### src/rtl/ram_arbiter_pkg.sv
// ============================================================================
// Module : ram_arbiter_pkg
// Brief  : State encoding and RAM geometry shared by the arbiter, RAM and PC.
// Rev    : 1.0 - initial release
// ============================================================================
`default_nettype none

package ram_arbiter_pkg;

    localparam int RAM_AW = 8;
    localparam int RAM_DW = 4;

    typedef enum logic [1:0] {
        IDLE = 2'd0,
        CPU  = 2'd1,
        HOST = 2'd2
    } arb_state_e;

    // Bits needed to hold 0..limit inclusive.
    function automatic int cnt_width(input int limit);
        return (limit < 1) ? 1 : $clog2(limit + 1);
    endfunction

endpackage

`default_nettype wire

### src/rtl/ram_arbiter_if.sv
// ============================================================================
// Module : ram_arbiter_if
// Brief  : CPU, host and RAM-side signals of the RAM arbiter.
// Rev    : 1.0 - initial release
// ============================================================================
`default_nettype none

interface ram_arbiter_if
    import ram_arbiter_pkg::*;
();

    logic              cpu_req;
    logic              cpu_we;
    logic [RAM_AW-1:0] cpu_addr;
    logic [RAM_DW-1:0] cpu_wdata;
    logic              cpu_gnt;
    logic              cpu_stall;
    logic [RAM_DW-1:0] cpu_rdata;

    logic              host_req;
    logic              host_we;
    logic [RAM_AW-1:0] host_addr;
    logic [RAM_DW-1:0] host_wdata;
    logic              host_lock;
    logic              host_gnt;
    logic [RAM_DW-1:0] host_rdata;
    logic              host_rvalid;

    logic [RAM_AW-1:0] ram_addr;
    logic [RAM_DW-1:0] ram_wdata;
    logic              ram_we;
    logic [RAM_DW-1:0] ram_rdata;

    // Arbiter side.
    modport slave (
        input  cpu_req, cpu_we, cpu_addr, cpu_wdata,
        output cpu_gnt, cpu_stall, cpu_rdata,
        input  host_req, host_we, host_addr, host_wdata, host_lock,
        output host_gnt, host_rdata, host_rvalid,
        output ram_addr, ram_wdata, ram_we,
        input  ram_rdata
    );

    // Requester / RAM side.
    modport master (
        output cpu_req, cpu_we, cpu_addr, cpu_wdata,
        input  cpu_gnt, cpu_stall, cpu_rdata,
        output host_req, host_we, host_addr, host_wdata, host_lock,
        input  host_gnt, host_rdata, host_rvalid,
        input  ram_addr, ram_wdata, ram_we,
        output ram_rdata
    );

endinterface

`default_nettype wire

### src/rtl/ram_arbiter_sat_counter.sv
// ============================================================================
// Module : sat_counter
// Brief  : Saturating up-counter with synchronous clear and at-limit flag.
// Rev    : 1.0 - initial release
// ============================================================================
`default_nettype none

module sat_counter #(
    parameter int WIDTH = 3,
    parameter int LIMIT = 4
) (
    input  wire              clk,
    input  wire              rst,
    input  wire              i_inc,
    input  wire              i_clr,
    output logic [WIDTH-1:0] o_count,
    output logic             o_at_limit
);

    localparam logic [WIDTH-1:0] C_LIMIT = WIDTH'(LIMIT);

    logic [WIDTH-1:0] count_q;
    logic [WIDTH-1:0] count_d;

    // Clear wins over increment.
    always_comb begin
        count_d = count_q;
        if (i_clr) begin
            count_d = '0;
        end else if (i_inc && (count_q != C_LIMIT)) begin
            count_d = count_q + 1'b1;
        end
    end

    always_ff @(posedge clk) begin
        if (rst) begin
            count_q <= '0;
        end else begin
            count_q <= count_d;
        end
    end

    assign o_count    = count_q;
    assign o_at_limit = (count_q == C_LIMIT);

endmodule

`default_nettype wire

### src/rtl/ram_arbiter.sv
// ============================================================================
// Module : ram_arbiter
// Brief  : Shares the 256x4 data RAM between the CPU and the host/debug port.
// Rev    : 1.0 - initial release
// ============================================================================
`default_nettype none

module ram_arbiter
    import ram_arbiter_pkg::*;
#(
    parameter int STARVE_LIMIT = 4,
    parameter int LOCK_MAX     = 8
) (
    input  wire          clk,
    input  wire          reset,
    ram_arbiter_if.slave arb
);

    localparam int C_SW = cnt_width(STARVE_LIMIT);
    localparam int C_LW = cnt_width(LOCK_MAX);
    // Decision is made during the transfer that would be burst item lock_cnt+1.
    localparam logic [C_LW-1:0] C_LOCK_LAST = C_LW'(LOCK_MAX - 1);

    arb_state_e        state_q;
    arb_state_e        state_d;
    arb_state_e        w_idle_next;
    logic [RAM_DW-1:0] host_rdata_q;
    logic [RAM_DW-1:0] host_rdata_d;
    logic              host_rvalid_q;
    logic              host_rvalid_d;

    logic              w_cpu_gnt;
    logic              w_host_gnt;
    logic              w_host_xfer;
    logic              w_starved;
    logic              w_lock_room;
    logic              w_leave_host;
    logic              w_starve_inc;
    logic              w_starve_clr;
    logic              w_starve_at_limit;
    logic [C_SW-1:0]   w_starve_cnt;
    logic              w_lock_inc;
    logic              w_lock_clr;
    logic              w_lock_at_limit;
    logic [C_LW-1:0]   w_lock_cnt;
    logic              w_unused;

    assign w_cpu_gnt    = (state_q == CPU);
    assign w_host_gnt   = (state_q == HOST);
    assign w_host_xfer  = arb.host_req & w_host_gnt;

    assign w_starve_inc = arb.host_req & ~w_host_gnt;
    assign w_starve_clr = ~arb.host_req | w_host_xfer;
    assign w_starved    = arb.host_req & w_starve_at_limit;

    assign w_lock_room  = (w_lock_cnt < C_LOCK_LAST);
    assign w_leave_host = w_host_gnt & (state_d != HOST);
    assign w_lock_inc   = w_host_xfer & arb.host_lock;
    assign w_lock_clr   = ~arb.host_lock | w_leave_host;

    assign w_unused     = &{1'b0, w_starve_cnt, w_lock_at_limit};

    sat_counter #(
        .WIDTH (C_SW),
        .LIMIT (STARVE_LIMIT)
    ) u_starve_cnt (
        .clk        (clk),
        .rst        (reset),
        .i_inc      (w_starve_inc),
        .i_clr      (w_starve_clr),
        .o_count    (w_starve_cnt),
        .o_at_limit (w_starve_at_limit)
    );

    sat_counter #(
        .WIDTH (C_LW),
        .LIMIT (LOCK_MAX)
    ) u_lock_cnt (
        .clk        (clk),
        .rst        (reset),
        .i_inc      (w_lock_inc),
        .i_clr      (w_lock_clr),
        .o_count    (w_lock_cnt),
        .o_at_limit (w_lock_at_limit)
    );

    always_comb begin
        w_idle_next = IDLE;
        if (arb.host_req && (w_starved || !arb.cpu_req)) begin
            w_idle_next = HOST;
        end else if (arb.cpu_req) begin
            w_idle_next = CPU;
        end
    end

    always_comb begin
        state_d = state_q;
        unique case (state_q)
            IDLE: state_d = w_idle_next;
            CPU: begin
                if (w_starved) begin
                    state_d = HOST;
                end else if (!arb.cpu_req) begin
                    state_d = w_idle_next;
                end
            end
            HOST: begin
                if (arb.host_req && arb.host_lock && (w_lock_room || !arb.cpu_req)) begin
                    state_d = HOST;
                end else if (arb.cpu_req) begin
                    state_d = CPU;
                end else if (arb.host_req) begin
                    state_d = HOST;
                end else begin
                    state_d = IDLE;
                end
            end
            default: state_d = IDLE;
        endcase
    end

    always_comb begin
        arb.ram_addr  = '0;
        arb.ram_wdata = '0;
        arb.ram_we    = 1'b0;
        unique case (state_q)
            CPU: begin
                arb.ram_addr  = arb.cpu_addr;
                arb.ram_wdata = arb.cpu_wdata;
                arb.ram_we    = arb.cpu_req & arb.cpu_we;
            end
            HOST: begin
                arb.ram_addr  = arb.host_addr;
                arb.ram_wdata = arb.host_wdata;
                arb.ram_we    = arb.host_req & arb.host_we;
            end
            default: ;
        endcase
        // A reset edge must never commit a write.
        if (reset) begin
            arb.ram_we = 1'b0;
        end
    end

    always_comb begin
        host_rdata_d  = host_rdata_q;
        host_rvalid_d = w_host_xfer & ~arb.host_we;
        if (host_rvalid_d) begin
            host_rdata_d = arb.ram_rdata;
        end
    end

    always_ff @(posedge clk) begin
        if (reset) begin
            state_q       <= IDLE;
            host_rdata_q  <= '0;
            host_rvalid_q <= 1'b0;
        end else begin
            state_q       <= state_d;
            host_rdata_q  <= host_rdata_d;
            host_rvalid_q <= host_rvalid_d;
        end
    end

    assign arb.cpu_gnt     = w_cpu_gnt;
    assign arb.cpu_stall   = arb.cpu_req & ~w_cpu_gnt;
    assign arb.cpu_rdata   = arb.ram_rdata;
    assign arb.host_gnt    = w_host_gnt;
    assign arb.host_rdata  = host_rdata_q;
    assign arb.host_rvalid = host_rvalid_q;

endmodule

`default_nettype wire

### src/flat_wrapper.sv
// flat-port wrapper written by rule: the top's interface ports become plain ports
module ram_arbiter_flat import ram_arbiter_pkg::*;
#(
    parameter int STARVE_LIMIT = 4,
    parameter int LOCK_MAX     = 8
)
  (clk, reset, arb_cpu_req, arb_cpu_we, arb_cpu_addr, arb_cpu_wdata, arb_cpu_gnt, arb_cpu_stall, arb_cpu_rdata, arb_host_req, arb_host_we, arb_host_addr, arb_host_wdata, arb_host_lock, arb_host_gnt, arb_host_rdata, arb_host_rvalid, arb_ram_addr, arb_ram_wdata, arb_ram_we, arb_ram_rdata);
  ram_arbiter_if arb_i ();
  input  wire clk;
  input  wire reset;
  input wire logic [$bits(arb_i.cpu_req)-1:0] arb_cpu_req;
  input wire logic [$bits(arb_i.cpu_we)-1:0] arb_cpu_we;
  input wire logic [$bits(arb_i.cpu_addr)-1:0] arb_cpu_addr;
  input wire logic [$bits(arb_i.cpu_wdata)-1:0] arb_cpu_wdata;
  output wire logic [$bits(arb_i.cpu_gnt)-1:0] arb_cpu_gnt;
  output wire logic [$bits(arb_i.cpu_stall)-1:0] arb_cpu_stall;
  output wire logic [$bits(arb_i.cpu_rdata)-1:0] arb_cpu_rdata;
  input wire logic [$bits(arb_i.host_req)-1:0] arb_host_req;
  input wire logic [$bits(arb_i.host_we)-1:0] arb_host_we;
  input wire logic [$bits(arb_i.host_addr)-1:0] arb_host_addr;
  input wire logic [$bits(arb_i.host_wdata)-1:0] arb_host_wdata;
  input wire logic [$bits(arb_i.host_lock)-1:0] arb_host_lock;
  output wire logic [$bits(arb_i.host_gnt)-1:0] arb_host_gnt;
  output wire logic [$bits(arb_i.host_rdata)-1:0] arb_host_rdata;
  output wire logic [$bits(arb_i.host_rvalid)-1:0] arb_host_rvalid;
  output wire logic [$bits(arb_i.ram_addr)-1:0] arb_ram_addr;
  output wire logic [$bits(arb_i.ram_wdata)-1:0] arb_ram_wdata;
  output wire logic [$bits(arb_i.ram_we)-1:0] arb_ram_we;
  input wire logic [$bits(arb_i.ram_rdata)-1:0] arb_ram_rdata;
  assign arb_i.cpu_req = arb_cpu_req;
  assign arb_i.cpu_we = arb_cpu_we;
  assign arb_i.cpu_addr = arb_cpu_addr;
  assign arb_i.cpu_wdata = arb_cpu_wdata;
  assign arb_cpu_gnt = arb_i.cpu_gnt;
  assign arb_cpu_stall = arb_i.cpu_stall;
  assign arb_cpu_rdata = arb_i.cpu_rdata;
  assign arb_i.host_req = arb_host_req;
  assign arb_i.host_we = arb_host_we;
  assign arb_i.host_addr = arb_host_addr;
  assign arb_i.host_wdata = arb_host_wdata;
  assign arb_i.host_lock = arb_host_lock;
  assign arb_host_gnt = arb_i.host_gnt;
  assign arb_host_rdata = arb_i.host_rdata;
  assign arb_host_rvalid = arb_i.host_rvalid;
  assign arb_ram_addr = arb_i.ram_addr;
  assign arb_ram_wdata = arb_i.ram_wdata;
  assign arb_ram_we = arb_i.ram_we;
  assign arb_i.ram_rdata = arb_ram_rdata;
  ram_arbiter #(.STARVE_LIMIT(STARVE_LIMIT), .LOCK_MAX(LOCK_MAX)) u_core (.clk(clk), .reset(reset), .arb(arb_i));
endmodule
### config.mk
export PLATFORM = asap7
export DESIGN_NAME = ram_arbiter_flat
export DESIGN_NICKNAME = d
export VERILOG_FILES = /design/src/rtl/ram_arbiter_pkg.sv /design/src/rtl/ram_arbiter_if.sv /design/src/rtl/ram_arbiter_sat_counter.sv /design/src/rtl/ram_arbiter.sv /design/src/flat_wrapper.sv
export SDC_FILE = /design/constraint.sdc
export NUM_CORES = 1
export LEC_CHECK = 0
export BUFFER_PORTS_ARGS = -buffer_cell BUFx2_ASAP7_75t_R
export CAP_MARGIN = 15
export CORE_AREA = 1 1 6.3 6.5
export CORNER = TC
export CTS_CLUSTER_DIAMETER = 8
export DETAILED_ROUTE_END_ITERATION = 12
export DIE_AREA = 0 0 7.3 7.5
export GPL_ROUTABILITY_DRIVEN = 0
export PLACE_DENSITY_LB_ADDON = 0.08
export SLEW_MARGIN = 20
export SYNTH_ARGS = -nofsm -noshare
export SYNTH_HDL_FRONTEND = slang
export SYNTH_SLANG_ARGS = --single-unit
### constraint.sdc
# times in ps, capacitances in fF
create_clock -name clk -period 410 [get_ports clk]
set_input_delay 82 -clock clk [delete_from_list [all_inputs] [get_ports clk]]
set_output_delay 82 -clock clk [all_outputs]
set_load 5 [all_outputs]
==> results of run 1 <==
## registers in the layout, summed over array words and instances (netlist names)
signal                       cells
u_core.u_starve_cnt.o_count      3
u_core.arb.host_rdata            4
u_core.arb.host_rvalid           1
u_core.u_lock_cnt.o_count        4
u_core.state_q                   2
## metal layers
| metal | wire [um] | GRT usage | part of all wire | vias up |
|---|---|---|---|---|
| M4 | 30 | 0.0364 | 0.10 | 52 |
| M2 | 91 | 0.119 | 0.31 | 581 |
| M3 | 134 | 0.128 | 0.45 | 87 |
| M7 | 0 | 0 | 0 | - |
| M1 | - | - | - | 460 |
| M5 | 40 | 0.0457 | 0.13 | 0 |
| M6 | 0 | 0 | 0 | 0 |
## worst paths after layout
check,startpoint,endpoint,slack [ps],depth (start not counted)
worst max-delay path,u_core.state_q[1],arb_ram_we,42,6
worst max register to register,u_core.state_q[0],u_core.arb.host_rdata[0],178,4
worst min register to register,u_core.u_starve_cnt.o_count[0],u_core.u_starve_cnt.o_count[0],79,1
worst min-delay path,reset,u_core.arb.host_rvalid,50,2
## cell usage in the layout (no fill, tap or decap), drive strengths merged
cell type   n
AND2        5
AND3        2
AND4        2
AND5        5
AO21        4
AO22       12
AO33        1
AOI21       1
BUF        63
DFFHQN     14
INV        16
NAND2       6
NOR2        2
OA21        2
OA211       5
OA31        1
OAI21       1
OR3         5
OR4         2
OR5         1
XNOR2       1
XOR2        2
## kinds of logic after synthesis
group	Yosys count
AOI/OAI and AO/OA	27
xor gates and xnor gates	3
buffers and inverters	24
DFF	14
and+or+nand+nor	30
## cell type report
cell class	instances	share of cell area
clock buffer	4	0.0192
sequential	14	0.234
multi-input combinational	60	0.389
inverter	16	0.0435
timing repair buffer	59	0.247
tap	40	0.0669
## power groups by stage
| stage | logic (W) | registers, W | clock network, W |
|---|---|---|---|
| 2_1_floorplan | 0.0000162 | 0.0000441 | 0 |
| 3_3_place_gp | 0.0000253 | 0.0000442 | 0 |
| 3_5_place_dp | 0.0000255 | 0.0000443 | 0 |
| 4_1_cts | 0.0000255 | 0.0000425 | 0.0000258 |
| 5_1_grt | 0.0000263 | 0.0000426 | 0.0000273 |
| 6_report | 0.0000254 | 0.0000425 | 0.0000259 |
## critical path, stage by stage, from the launching register on
cell	delay [ps]
DFFHQNx1	78
INVx2	24
NAND2x2	24
INVx2	23
AO33x2	44
AND2x2	20
BUFx2	27
## through the flow
stage	instance area, um^2	std cells	total power [W]
finish	17.4	193	0.0000938
global route	17.4	193	0.0000963
CTS	17.4	193	0.0000939
detailed placement	17.1	189	0.0000698
global placement	17.1	189	0.0000695
floorplan	12.4	98	0.0000604
==> qor.yml, run 1 <==
status:
  status: "finished clean"
sta:
  fmax_mhz: 2720
  period_needed_ps: 368
  whs_ps: 49.7
  fin_crit_sh: 0.898
  worstMarginPinSlew_ps: 80.9
  relSlewSlack: 0.747
  drv_slew: 0
  hold_viol: 0
  finalWorstSetupSlack_ps: 41.8
  finalClockSkew_ps: 2.88
  rsz0062_at_grt: "false"
  fin_setup_tns_ps: 0
  finalSetupViolCount: 0
worst_setup_path:
  cp.arrival_ps: 286
  path_max_fanout: 15
  required_ps: 328
  crit_type: "flip-flop to primary output"
  crit_path_end_kind: "primary output"
  crit_path_start_kind: "flip-flop"
clocking:
  cts_max_level: 1
  cts_tree: "done"
  clock_tree.buffer_depth: 2
  clockRootBuffer: "BUFx2"
  cts.sinks: 14
  post-cts-setup-buffers: 0
  path_clk_slew_ps: 27
  numCtsBuffers: 3
  holdBufCountCts: 0
  ctsResizeCount: 0
  clock_latency_ps: 43
logic_synthesis:
  synth_fa_ha_area_frac: 0
  synth_top_area_frac: 0.330
  synth.cell_area_um2: 12.4
  synth-seq-cells: 14
  synth_top_area_cell: "DFFHQNx1"
  async_reset_ff_frac: 0
  post-synth-top-count-cell: "DFFHQNx1"
  synth_comb_area_leader: "compound AO/OA/AOI/OAI gates"
  post_synth.cell_area_avg_um2: 0.126
  synth_seq_area_share: 0.330
  syn_nets: 133
  synthCells: 98
  synth_ff_type: "DFFHQNx1"
  synth_compound_area_frac: 0.267
  yosys.area_share.simple: 0.241
  synthTopCellsByArea: "DFFHQNx1 33%, AO22x1 13%, AND5x1 4.7%"
  synth_xor_area_frac: 0.0389
  synth_commonest_cells: "14 x DFFHQNx1, 13 x INVx1, 12 x AO22x1"
  yosysWarningCount: 1
  ys_types: 29
power_and_ir_drop:
  p_seq_frac: 0.453
  power.share.switching: 0.312
  peakVddDrop_v: 0.00212
  p_clk_frac: 0.276
  intPower_w: 0.0000646
  p_leak_nw: 15.2
  p_sw_w: 0.0000292
  combPwrFrac: 0.271
  p_per_area_nw_per_um2: 5390
die:
  dieArea_um2: 54.8
  die_y_um: 7.50
  die_x_um: 7.30
  io_pins: 60
  fp-row-count: 20
  start_util: 0.438
  design.core.area_um2: 28.3
finish:
  final_core_util: 0.616
  n_antenna_cell: 0
  nets: 189
  seq_area_um2: 4.08
  fillers: 172
  area_growth_pct: 40.8
  multi_input_area_um2: 6.78
  drive_gt1_frac: 0.556
detailed_routing:
  postRouteAntennaNets: 0
  via_per_inst: 6.11
  wl_um: 297
  first_pass_iters: 4
  avgRoutedWirePerCell_um: 1.54
  remaining_drc_errors: 0
  drt_iter0_markers: 40
  via_count: 1180
global_route:
  grt_pass1_vias: 1208
  grt_max_degree: 16
  overflow: 0
  grt_usage: 0.0665
  grt_pass1_wl_um: 477
place:
  hpwl_um: 244
  port_buffers: 59
  preCtsSetupSlack_ps: 95.2
job:
  timing.max_cap.violations: 0
worst_hold_path:
  hold_class: "input pin to flip-flop"
Note: power is estimated with default switching activity, not from simulation.
==> run 2: changes to the inputs <==
--- a/config.mk
+++ b/config.mk
@@ -5,13 +5,14 @@
 export SDC_FILE = /design/constraint.sdc
 export NUM_CORES = 1
 export LEC_CHECK = 0
+export ABC_AREA = 1
 export BUFFER_PORTS_ARGS = -buffer_cell BUFx2_ASAP7_75t_R
 export CAP_MARGIN = 15
-export CORE_AREA = 1 1 6.3 6.5
+export CORE_AREA = 1 1 6.4 6.6
 export CORNER = TC
 export CTS_CLUSTER_DIAMETER = 8
 export DETAILED_ROUTE_END_ITERATION = 12
-export DIE_AREA = 0 0 7.3 7.5
+export DIE_AREA = 0 0 7.4 7.6
 export GPL_ROUTABILITY_DRIVEN = 0
 export PLACE_DENSITY_LB_ADDON = 0.08
 export SLEW_MARGIN = 20
==> qor.yml, run 2 <==
sta:
  relSlewSlack: 0.718
  hold_viol: 0
  finalClockSkew_ps: 3.04
  fin_crit_sh: 0.851
  fin_setup_tns_ps: 0
  drv_slew: 0
  finalSetupViolCount: 0
  fmax_mhz: 2860
  rsz0062_at_grt: "false"
  period_needed_ps: 349
  worstMarginPinSlew_ps: 90.2
logic_synthesis:
  yosysWarningCount: 1
  synthTopCellsByArea: "DFFHQNx1 30%, AO22x1 12%, AOI21x1 7.8%"
  synth_commonest_cells: "14 x DFFHQNx1, 14 x INVx1, 12 x AO22x1, 9 x AOI21x1, 9 x NAND2x1"
  synth_top_area_cell: "DFFHQNx1"
  synth_top_area_frac: 0.304
  post_synth.cell_area_avg_um2: 0.123
  synth.cell_area_um2: 13.4
  async_reset_ff_frac: 0
  synthCells: 109
  ys_types: 23
  synth_ff_type: "DFFHQNx1"
  synth-seq-cells: 14
  syn_nets: 144
  synth_seq_area_share: 0.304
job:
  timing.max_cap.violations: 0
worst_hold_path:
  hold_depth: 2
  hold_class: "input pin to flip-flop"
  min_from: "reset"
  hold_path_end: "u_core.state_q[0]"
finish:
  fin_area_um2: 18.6
  multi_input_area_um2: 7.96
  fillers: 171
  drive_gt1_frac: 0.463
  mostFrequentLayoutCells: "62 x BUFx2, 14 x INVx1, 14 x DFFHQNx1"
  n_antenna_cell: 0
  final_common_cell: "BUFx2"
  nets: 200
  area_growth_pct: 38.7
  seq_area_um2: 4.08
clocking:
  clock_latency_ps: 42
  cts_max_level: 1
  holdBufCountCts: 0
  clockRootBuffer: "BUFx2"
  cts_tree: "done"
  path_clk_slew_ps: 26
  ctsResizeCount: 0
  numCtsBuffers: 3
  post-cts-setup-buffers: 0
  clock_tree.buffer_depth: 2
  cts.sinks: 14
place:
  hpwl_um: 254
  placed_area_um2: 18.3
  port_buffers: 59
detailed_routing:
  avgRoutedWirePerCell_um: 1.40
  wl_um: 286
  remaining_drc_errors: 0
  via_count: 1099
  postRouteAntennaNets: 0
  first_pass_iters: 2
  via_per_inst: 5.39
  drt_iter0_markers: 8
worst_setup_path:
  r2r_end: "u_core.u_lock_cnt.o_count[3]"
  cp.buffers_inverters: 2
  crit_path_start_kind: "flip-flop"
  cp_cell_sequence: "INVx3 > NOR2x1 > AND3x1 > OA21x2 > BUFx2"
  cp_top_family: "simple AND/OR/NAND/NOR gates"
  reg2reg_slack_ps: 185
  crit_path_end_kind: "primary output"
  max_stage_delay_ps: 71
  cp_slowest_cell: "DFFHQNx1"
  crit_type: "flip-flop to primary output"
  r2r_start: "u_core.state_q[1]"
  reg2reg_depth: 7
  path_max_fanout: 16
  required_ps: 328
  cp.arrival_ps: 267
power_and_ir_drop:
  peakVddDrop_v: 0.00226
  p_leak_nw: 15.7
  p_per_area_nw_per_um2: 5220
  p_total_w: 0.0000972
status:
  status: "finished clean"
global_route:
  grt_pass1_vias: 1119
  overflow: 0
  grt_max_degree: 17
  grt_usage: 0.0664
  grt_pass1_wl_um: 477
die:
  die_y_um: 7.60
  fp-row-count: 20
  io_pins: 60
  die_x_um: 7.40
  design.core.area_um2: 28.9
  start_util: 0.465
  dieArea_um2: 56.2
[run 2: worst register-to-register path, delay by kind of cell, from the launching register on]
| kind | cells | stage delay (ps) |
|---|---|---|
| xor+xnor | 1 | 29 |
| buf+inv | 2 | 42 |
| flops | 1 | 70 |
| simple gates | 4 | 73 |
[run 2: how the worst max path moves through the flow]
stage	startpoint	endpoint	cells past startpoint
floorplan	u_core.state_q[1]	arb_ram_addr[1]	5
global placement	u_core.state_q[1]	arb_ram_we	5
detailed placement	u_core.state_q[1]	arb_ram_we	5
CTS	u_core.state_q[1]	arb_ram_we	5
global route	u_core.state_q[1]	arb_ram_we	5
finish	u_core.state_q[1]	arb_ram_we	5
[run 2: area by class of cell]
| type | instances | share of cell area |
|---|---|---|
| repair buffers | 59 | 0.231 |
| inverters | 16 | 0.0415 |
| clock buffers | 4 | 0.0180 |
| multi-input cells | 71 | 0.428 |
| flip-flops and latches | 14 | 0.219 |
| well taps | 40 | 0.0626 |
[run 2: cells by family (layout without fill, tap and decap cells)]
| family | Yosys count | in the layout | synth area share |
|---|---|---|---|
| AOI/OAI and AO/OA | 34 | 34 | 0.301 |
| xor gates and xnor gates | 2 | 2 | 0.0261 |
| buffers and inverters | 24 | 79 | 0.103 |
| DFF | 14 | 14 | 0.304 |
| and+or+nand+nor | 35 | 35 | 0.266 |
[run 2: through the flow]
stage | std cells | worst slack [ps] | util | hold slack [ps]
final | 204 | 60.9 | 0.645 | 51.6
after global routing | 204 | 49.2 | 0.645 | 50.0
after CTS | 204 | 59.9 | 0.645 | 50.6
after detailed placement | 200 | 112 | 0.633 | 53.3
after global placement | 200 | 116 | 0.633 | 52.8
after floorplan | 109 | 129 | - | 51.5
[run 2: power breakdown]
group / total [W] / switching, W / internal (W)
Sequential: 0.0000428 / 0.00000128 / 0.0000415
Clock: 0.0000248 / 0.0000128 / 0.0000120
Combinational: 0.0000297 / 0.0000174 / 0.0000123
Total: 0.0000972 / 0.0000315 / 0.0000657
[run 2: routing by layer]
metal | routed length [um] | up-vias | track usage
M3 | 130 | 81 | 0.131
M7 | 0 | - | 0
M1 | - | 465 | -
M5 | 35 | 0 | 0.0411
M4 | 33 | 41 | 0.0280
M6 | 0 | 0 | 0
M2 | 87 | 512 | 0.126
==> run 3: changes to the inputs <==
==> constraint.sdc (replaced) <==
# times in ps, capacitances in fF
create_clock -name clk -period 410 [get_ports clk]
set_input_delay 0 -clock clk [delete_from_list [all_inputs] [get_ports clk]]
set_output_delay 0 -clock clk [all_outputs]
set_load 5 [all_outputs]
==> qor.yml, run 3 (synthesis gave the netlist of run 2 again) <==
status:
  status: "finished clean"
clocking:
  clock_latency_ps: 43
  numCtsBuffers: 3
  cts.sinks: 14
  clockRootBuffer: "BUFx2"
  post-cts-setup-buffers: 0
  cts_max_level: 1
  ctsResizeCount: 0
  path_clk_slew_ps: 26
  clock_tree.buffer_depth: 2
  cts_tree: "done"
sta:
  fmax_mhz: 3790
  finalClockSkew_ps: 3.18
  finalSetupViolCount: 0
  rsz0062_at_grt: "false"
  fin_crit_sh: 0.644
  drv_slew: 0
  finalWorstSetupSlack_ps: 146
  period_needed_ps: 264
  fin_setup_tns_ps: 0
  hold_viol: 0
  relSlewSlack: 0.710
  worstMarginPinSlew_ps: 92.7
worst_hold_path:
  hold_depth: 4
  hold_class: "input pin to flip-flop"
  min_from: "arb_cpu_req"
  hold_path_end: "u_core.state_q[1]"
worst_setup_path:
  max_stage_delay_ps: 71
  cp.arrival_ps: 264
  r2r_start: "u_core.state_q[1]"
  path_max_fanout: 16
  cp.buffers_inverters: 2
  reg2reg_slack_ps: 185
  r2r_end: "u_core.state_q[0]"
  cp_slowest_cell: "DFFHQNx1"
  required_ps: 410
  cp_cell_sequence: "INVx3 > NOR2x1 > AND3x1 > OA21x2 > BUFx2"
  reg2reg_depth: 6
  cp_top_family: "simple AND/OR/NAND/NOR gates"
  crit_path_end_kind: "primary output"
  crit_path_start_kind: "flip-flop"
  crit_type: "flip-flop to primary output"
die:
  dieArea_um2: 56.2
  start_util: 0.465
  die_x_um: 7.40
  design.core.area_um2: 28.9
  die_y_um: 7.60
  io_pins: 60
  fp-row-count: 20
job:
  timing.max_cap.violations: 0
global_route:
  overflow: 0
  grt_pass1_wl_um: 485
  grtUsagem4: 0.0374
  use_m3: 0.143
  grt_usage: 0.0685
  top_usage_layer: "M3"
  grt_max_degree: 17
  grt_pass1_vias: 1194
  use_m2: 0.115
place:
  preCtsSetupSlack_ps: 184
  hpwl_um: 257
  port_buffers: 59
  placed_area_um2: 18.3
detailed_routing:
  wirelength_m2_um: 94
  postRouteAntennaNets: 0
  wl_um: 313
  via_per_inst: 5.44
  wl_m4_um: 37
  avgRoutedWirePerCell_um: 1.44
  via_count: 1185
  route.m3.wl_um: 142
  drt_iter0_markers: 13
  remaining_drc_errors: 0
  first_pass_iters: 2
finish:
  fin_area_um2: 19.6
  drive_gt1_frac: 0.506
  nets: 214
  n_antenna_cell: 0
  final_common_cell: "BUFx2"
  mostFrequentLayoutCells: "76 x BUFx2, 14 x INVx1, 14 x DFFHQNx1"
  area_growth_pct: 46.3
power_and_ir_drop:
  p_leak_nw: 16.7
  p_per_area_nw_per_um2: 5110
  peakVddDrop_v: 0.00246
-- run 3: how the worst max path moves through the flow --
stage / cells after the start / endpoint / startpoint
global route: 5 / arb_ram_we / u_core.state_q[1]
finish: 5 / arb_ram_we / u_core.state_q[1]
global placement: 7 / u_core.u_lock_cnt.o_count[3] / u_core.state_q[1]
detailed placement: 7 / u_core.u_lock_cnt.o_count[3] / u_core.state_q[1]
CTS: 5 / arb_ram_we / u_core.state_q[1]
floorplan: 7 / u_core.u_lock_cnt.o_count[3] / u_core.state_q[1]
-- run 3: layout make-up --
cell class | count | area [um^2]
timing repair buffer | 73 | 5.32
sequential | 14 | 4.08
multi-input combinational | 71 | 7.96
clock buffer | 4 | 0.335
tap | 40 | 1.17
fill | 170 | 9.23
inverter | 16 | 0.773
-- run 3: worst min-delay path, stage by stage --
cell,delay [ps]
BUFx2,21
AOI21x1,16
NAND2x1,12
AOI21x1,10
-- run 3: where the power goes --
group / switching [W] / leakage [nW] / internal [W]
clock network: 0.0000134 / 0.341 / 0.0000120
logic: 0.0000180 / 13.3 / 0.0000140
registers: 0.00000129 / 3.09 / 0.0000415
-- run 3: layer usage --
layer | up-vias | share of wire
M2 | 578 | 0.30
M1 | 493 | -
M4 | 39 | 0.12
M5 | 0 | 0.12
M6 | 0 | 0
M7 | - | 0
M3 | 75 | 0.45
-- run 3: per-stage QoR --
stage | utilization | std cells | total power, W | hold WS [ps]
5_1_grt | 0.680 | 218 | 0.000103 | 3.63
4_1_cts | 0.680 | 218 | 0.000101 | 1.89
6_report | 0.680 | 218 | 0.000100 | 1.45
3_3_place_gp | 0.633 | 200 | 0.0000742 | 18.8
2_1_floorplan | - | 109 | 0.0000639 | -5.29
3_5_place_dp | 0.633 | 200 | 0.0000745 | 18.9
-- run 3: timing repair --
item	CTS	global route
endpoints found under the setup margin	0	0
hold buffers	14	0
hold endpoints to repair	13	0
